### src/rtl/path_executor.sv
// path_executor: requests a path from the planner and streams its hops to the motion controller
module path_executor #(
    parameter int NODE_W    = 5,
    parameter int MAX_HOPS  = 10,
    parameter int NUM_NODES = 26,
    parameter int SENTINEL  = 27,
    parameter int HOME_NODE = 0,
    parameter int TIMEOUT   = 2047
) (
    input  logic                       clk,
    input  logic                       rst,
    input  logic                       goal_valid,
    input  logic [NODE_W-1:0]          goal_node,
    output logic                       goal_ready,
    output logic                       plan_start,
    output logic [NODE_W-1:0]          plan_s_node,
    output logic [NODE_W-1:0]          plan_e_node,
    input  logic                       plan_done,
    input  logic [NODE_W*MAX_HOPS-1:0] plan_path,
    output logic                       node_valid,
    output logic [NODE_W-1:0]          node_out,
    input  logic                       node_ready,
    output logic [3:0]                 hop_idx,
    output logic [NODE_W-1:0]          cur_node,
    output logic                       busy,
    output logic                       arrived,
    output logic                       error
);
    localparam int LW = $clog2(MAX_HOPS + 1);
    localparam int TW = $clog2(TIMEOUT + 2);
    localparam logic [NODE_W-1:0] NN = NODE_W'(NUM_NODES);
    localparam logic [NODE_W-1:0] SN = NODE_W'(SENTINEL);
    localparam logic [NODE_W-1:0] HN = NODE_W'(HOME_NODE);
    localparam logic [TW-1:0] TMO = TW'(TIMEOUT);

    typedef enum logic [2:0] {IDLE, REQ, WAIT_CLR, WAIT_DONE, PARSE, STREAM, FINISH} state_t;

    state_t                     state_q, state_d;
    logic [NODE_W*MAX_HOPS-1:0] path_q, path_d;
    logic [NODE_W-1:0]          cur_q, cur_d, s_q, s_d, e_q, e_d, out_q, out_d;
    logic [3:0]                 hop_q, hop_d;
    logic [LW-1:0]              ptr_q, ptr_d;
    logic [TW-1:0]              tmr_q, tmr_d;
    logic                       start_q, start_d, valid_q, valid_d, arr_q, arr_d, err_q, err_d;
    logic                       busy_q, busy_d, ready_q, ready_d;
    logic [NODE_W-1:0]          slot [MAX_HOPS];
    logic [LW-1:0]              len, last;

    // path is stored goal-first; len is the first slot that is not a real node
    always_comb begin
        len = LW'(MAX_HOPS);
        for (int k = MAX_HOPS - 1; k >= 0; k--) begin
            slot[k] = path_q[k*NODE_W +: NODE_W];
            if (slot[k] >= NN || slot[k] == SN) len = LW'(k);
        end
        last = (len == '0) ? '0 : len - LW'(1);
    end

    always_comb begin
        state_d = state_q;
        path_d  = path_q;
        cur_d   = cur_q;
        s_d     = s_q;
        e_d     = e_q;
        out_d   = out_q;
        hop_d   = hop_q;
        ptr_d   = ptr_q;
        tmr_d   = tmr_q;
        valid_d = valid_q;
        start_d = 1'b0;
        arr_d   = 1'b0;
        err_d   = 1'b0;
        case (state_q)
            IDLE: if (goal_valid) begin
                if (goal_node >= NN) err_d = 1'b1;
                else if (goal_node == cur_q) arr_d = 1'b1;
                else begin
                    s_d     = cur_q;
                    e_d     = goal_node;
                    tmr_d   = '0;
                    start_d = 1'b1;
                    state_d = REQ;
                end
            end
            REQ: begin
                tmr_d   = tmr_q + TW'(1);
                state_d = WAIT_CLR;
            end
            WAIT_CLR, WAIT_DONE: begin
                tmr_d = tmr_q + TW'(1);
                if (state_q == WAIT_CLR && !plan_done) state_d = WAIT_DONE;
                else if (state_q == WAIT_DONE && plan_done) begin
                    path_d  = plan_path;
                    state_d = PARSE;
                end else if (tmr_q >= TMO) begin
                    err_d   = 1'b1;
                    state_d = IDLE;
                end
            end
            PARSE: if (len < LW'(2) || slot[0] != e_q || slot[last] != cur_q) begin
                err_d   = 1'b1;
                state_d = IDLE;
            end else begin
                ptr_d   = len - LW'(2);
                out_d   = slot[len - LW'(2)];
                hop_d   = '0;
                valid_d = 1'b1;
                state_d = STREAM;
            end
            STREAM: if (node_ready) begin
                cur_d = out_q;
                hop_d = hop_q + 4'd1;
                if (ptr_q == '0) begin
                    valid_d = 1'b0;
                    arr_d   = 1'b1;
                    state_d = FINISH;
                end else begin
                    ptr_d = ptr_q - LW'(1);
                    out_d = slot[ptr_q - LW'(1)];
                end
            end
            default: state_d = IDLE;
        endcase
        busy_d  = state_d != IDLE;
        ready_d = state_d == IDLE;
    end

    always_ff @(posedge clk or posedge rst) begin
        if (rst) begin
            state_q <= IDLE;
            path_q  <= '0;
            cur_q   <= HN;
            s_q     <= '0;
            e_q     <= '0;
            out_q   <= '0;
            hop_q   <= '0;
            ptr_q   <= '0;
            tmr_q   <= '0;
            start_q <= 1'b0;
            valid_q <= 1'b0;
            arr_q   <= 1'b0;
            err_q   <= 1'b0;
            busy_q  <= 1'b0;
            ready_q <= 1'b1;
        end else begin
            state_q <= state_d;
            path_q  <= path_d;
            cur_q   <= cur_d;
            s_q     <= s_d;
            e_q     <= e_d;
            out_q   <= out_d;
            hop_q   <= hop_d;
            ptr_q   <= ptr_d;
            tmr_q   <= tmr_d;
            start_q <= start_d;
            valid_q <= valid_d;
            arr_q   <= arr_d;
            err_q   <= err_d;
            busy_q  <= busy_d;
            ready_q <= ready_d;
        end
    end

    assign goal_ready  = ready_q;
    assign plan_start  = start_q;
    assign plan_s_node = s_q;
    assign plan_e_node = e_q;
    assign node_valid  = valid_q;
    assign node_out    = out_q;
    assign hop_idx     = hop_q;
    assign cur_node    = cur_q;
    assign busy        = busy_q;
    assign arrived     = arr_q;
    assign error       = err_q;
endmodule

### config.mk
export PLATFORM = ihp-sg13g2
export DESIGN_NAME = path_executor
export DESIGN_NICKNAME = d
export VERILOG_FILES = /design/src/rtl/path_executor.sv
export SDC_FILE = /design/constraint.sdc
export NUM_CORES = 1
export LEC_CHECK = 0
export BUFFER_PORTS_ARGS = -buffer_cell sg13g2_buf_2
export CAP_MARGIN = 15
export CORE_MARGIN = 18
export CORE_UTILIZATION = 45
export DETAILED_ROUTE_END_ITERATION = 7
export HOLD_SLACK_MARGIN = 0.12
export PLACE_DENSITY = 0.64
export SLEW_MARGIN = 15
export SYNTH_ARGS = -nofsm -noshare
export SYNTH_HDL_FRONTEND = slang
export SYNTH_SLANG_ARGS = --single-unit
### constraint.sdc
create_clock -name clk -period 7.4 [get_ports clk]
set_clock_uncertainty 0.1 [all_clocks]
set_input_delay 0.74 -clock clk [delete_from_list [all_inputs] [get_ports clk]]
set_output_delay 0.74 -clock clk [all_outputs]
set_load 0.05 [all_outputs]
==> results.toml <==
[status]
failed_checks = "max-fanout violations"
status = "finished with violations"

[critical_path]
cp_max_fo = 8
crit_path_start_kind = "register"
cp-end-kind = "register"
critPathRequiredTime_ps = 7490
worstPathArrival_ps = 3530
criticalPathCategory = "reg2reg"

[global_routing]
grt_start_max_net_pins = 17
grt_util_metal2_pct = 21.5
overflow = 0
grt_most_used_layer = "Metal2"
antenna_found_initial = 0
grt_pass1_vias = 5888
grt_use_metal4_pct = 0.449
grt_util_all_layers_pct = 9.32
grt_pass1_wl_mm = 41.1
grtUsagemetal3_pct = 16.0

[drt]
via_per_inst = 6.88
antenna_left = 0
vias = 5853
metal2_length_mm = 12.4
drc_errors = 0
metal4WireLength_mm = 1.47
drt-initial-drc-count = 373
detail_route.wl_per_cell_microns = 31.2
first_pass_iters = 5
totalWireLength_mm = 26.6
routed-wl-metal3_mm = 12.6

[yosys]
yosysTopAreaCellShare_pct = 42.4
ys_warn_count = 1
ys_types = 33
synth_fp_nets = 795
ys_ff_latch = 99
synth_area_sq_um = 11500
synthTopCellsByArea = "dfrbpq_1, mux2_1, o21ai_1, nand2_1, nand3_1"
syn-mean-instance-area_sq_um = 15.6
ys.flop_type = "dfrbpq_1"
synth_largest_area_cell = "dfrbpq_1"
yosysSeqAreaShare_pct = 42.4
syn_inst = 735

[min_path]
min_path_type = "reg2reg"

[clock_tree]
clock-root-buffer = "buf_8"
h-tree-depth = 4
clk_pin_slew_worst_paths_ps = 30
numCtsBuffers = 17
clk_latency_ps = 310
clock_sinks = 99
cts_hold_buf = 0
cts_setup_buffers = 0
clk_path_buf_depth = 2
cts_resized = 0
cts_tree = "done"

[finish]
final_common_cell = "dfrbpq_1"
num-nets-final = 900
fin_cells = 851
layout-drive-gt1-share_pct = 12.9
area_growth_pct = 13.5
final_cell_mix = "dfrbpq_1, nand2_1, buf_2, o21ai_1, mux2_1"
n_antenna_cell = 0

[place]
gp_congestion = 0.549
place_worst_setup_slack_ps = 4070
dp_cells = 821
io_buffers = 89
place_hpwl_mm = 21.3

[sta]
fin_crit_ps = 3450
hold_viol_final = 0
grt_setup_unrepaired = "no"
setup_slack_ps = 3950
tns_ps = 0
tightest_slew_ps = 724
maxSlewHeadroom_pct = 71.1
fmax_mhz = 290
setup_violations = 0
fanout_violations = 1
post-route-period-util_pct = 46.6
final_max_slew_viol_count = 0

[flow_run]
maxCapViolations = 0

[floorplan]
die_area_sq_um = 38200
core.rowCount = 41
die_y_microns = 196
start_util_pct = 46.5
core_area_sq_um = 24600
n_tap_cell = 0
die_w_microns = 196
io_pins = 90
[cell usage after synthesis (4+ instances only)]
cell,n
a21o_1,6
a21oi_1,25
a221oi_1,18
a22oi_1,24
and2_1,33
and4_1,7
buf_1,41
buf_2,7
dfrbpq_1,99
inv_1,35
mux2_1,69
mux4_1,6
nand2_1,89
nand2b_1,16
nand3_1,34
nand3b_1,5
nand4_1,4
nor2_1,37
nor2b_1,7
nor3_1,25
nor4_1,7
o21ai_1,83
or2_1,17
or3_1,7
xnor2_1,13
xor2_1,9
[critical path, cell delays in order (launching register included)]
cell and delay [ps]:
dfrbpq_1 240, and2_1 130, a22oi_1 150, nand2b_2 210, a221oi_1 620, and4_1 310, or2_1 110, buf_1 180
nor4_1 90, or3_1 150, a221oi_1 250, nand4_1 520, nand3_1 160, nand3_1 100
[cell type report]
type / instances / area, sq um
Clock buffer: 17 / 749
Clock inverter: 13 / 70.8
Fill cell: 1390 / 11600
Inverter: 35 / 191
Multi-Input combinational cell: 549 / 5970
Sequential cell: 99 / 4850
Timing Repair Buffer: 138 / 1160
[cells by family after synthesis]
family | share of synthesized area, %
simple gates | 22.4
compound gates | 14.0
flops | 42.4
buf+inv | 5.48
mux | 12.9
xor+xnor | 2.79
[flip-flops by register name, indices dropped and copies added, names as in the netlist, 3 cells and up]
register / cells
cur_node: 5
hop_idx: 4
node_out: 5
path_q: 50
plan_e_node: 5
plan_s_node: 5
ptr_q: 4
state_q: 3
tmr_q: 12
[final timing paths]
kind,start,to,slack [ps],cells after the start
hold reg to reg,tmr_q[3],tmr_q[3],200,2
setup / recovery,path_q[44],hop_idx[1],3950,13
min in group asynchronous,rst,node_out[1],700,2
setup reg to reg,path_q[44],hop_idx[1],3950,13
max in group asynchronous,rst,path_q[0],5460,6
hold / removal,tmr_q[3],tmr_q[3],200,2
[metal layers]
layer | up-vias | share of wire (%)
Metal5 | - | 0.35
Metal2 | 2718 | 47
Metal4 | 17 | 5.5
Metal1 | 2876 | -
Metal3 | 242 | 47
[per-stage QoR]
step           area, sq um  hold slack (ps)  util, %
5_1_grt              13000              225     52.8
6_report             13000              205     52.8
2_1_floorplan        11500              170        -
4_1_cts              13000              206     52.8
3_5_place_dp         12200              187     49.5
3_3_place_gp         12200              185     49.5
Power is left out: the tool's default activity adds up to more than one toggle a clock period on the data nets, which glitch-free logic cannot reach.
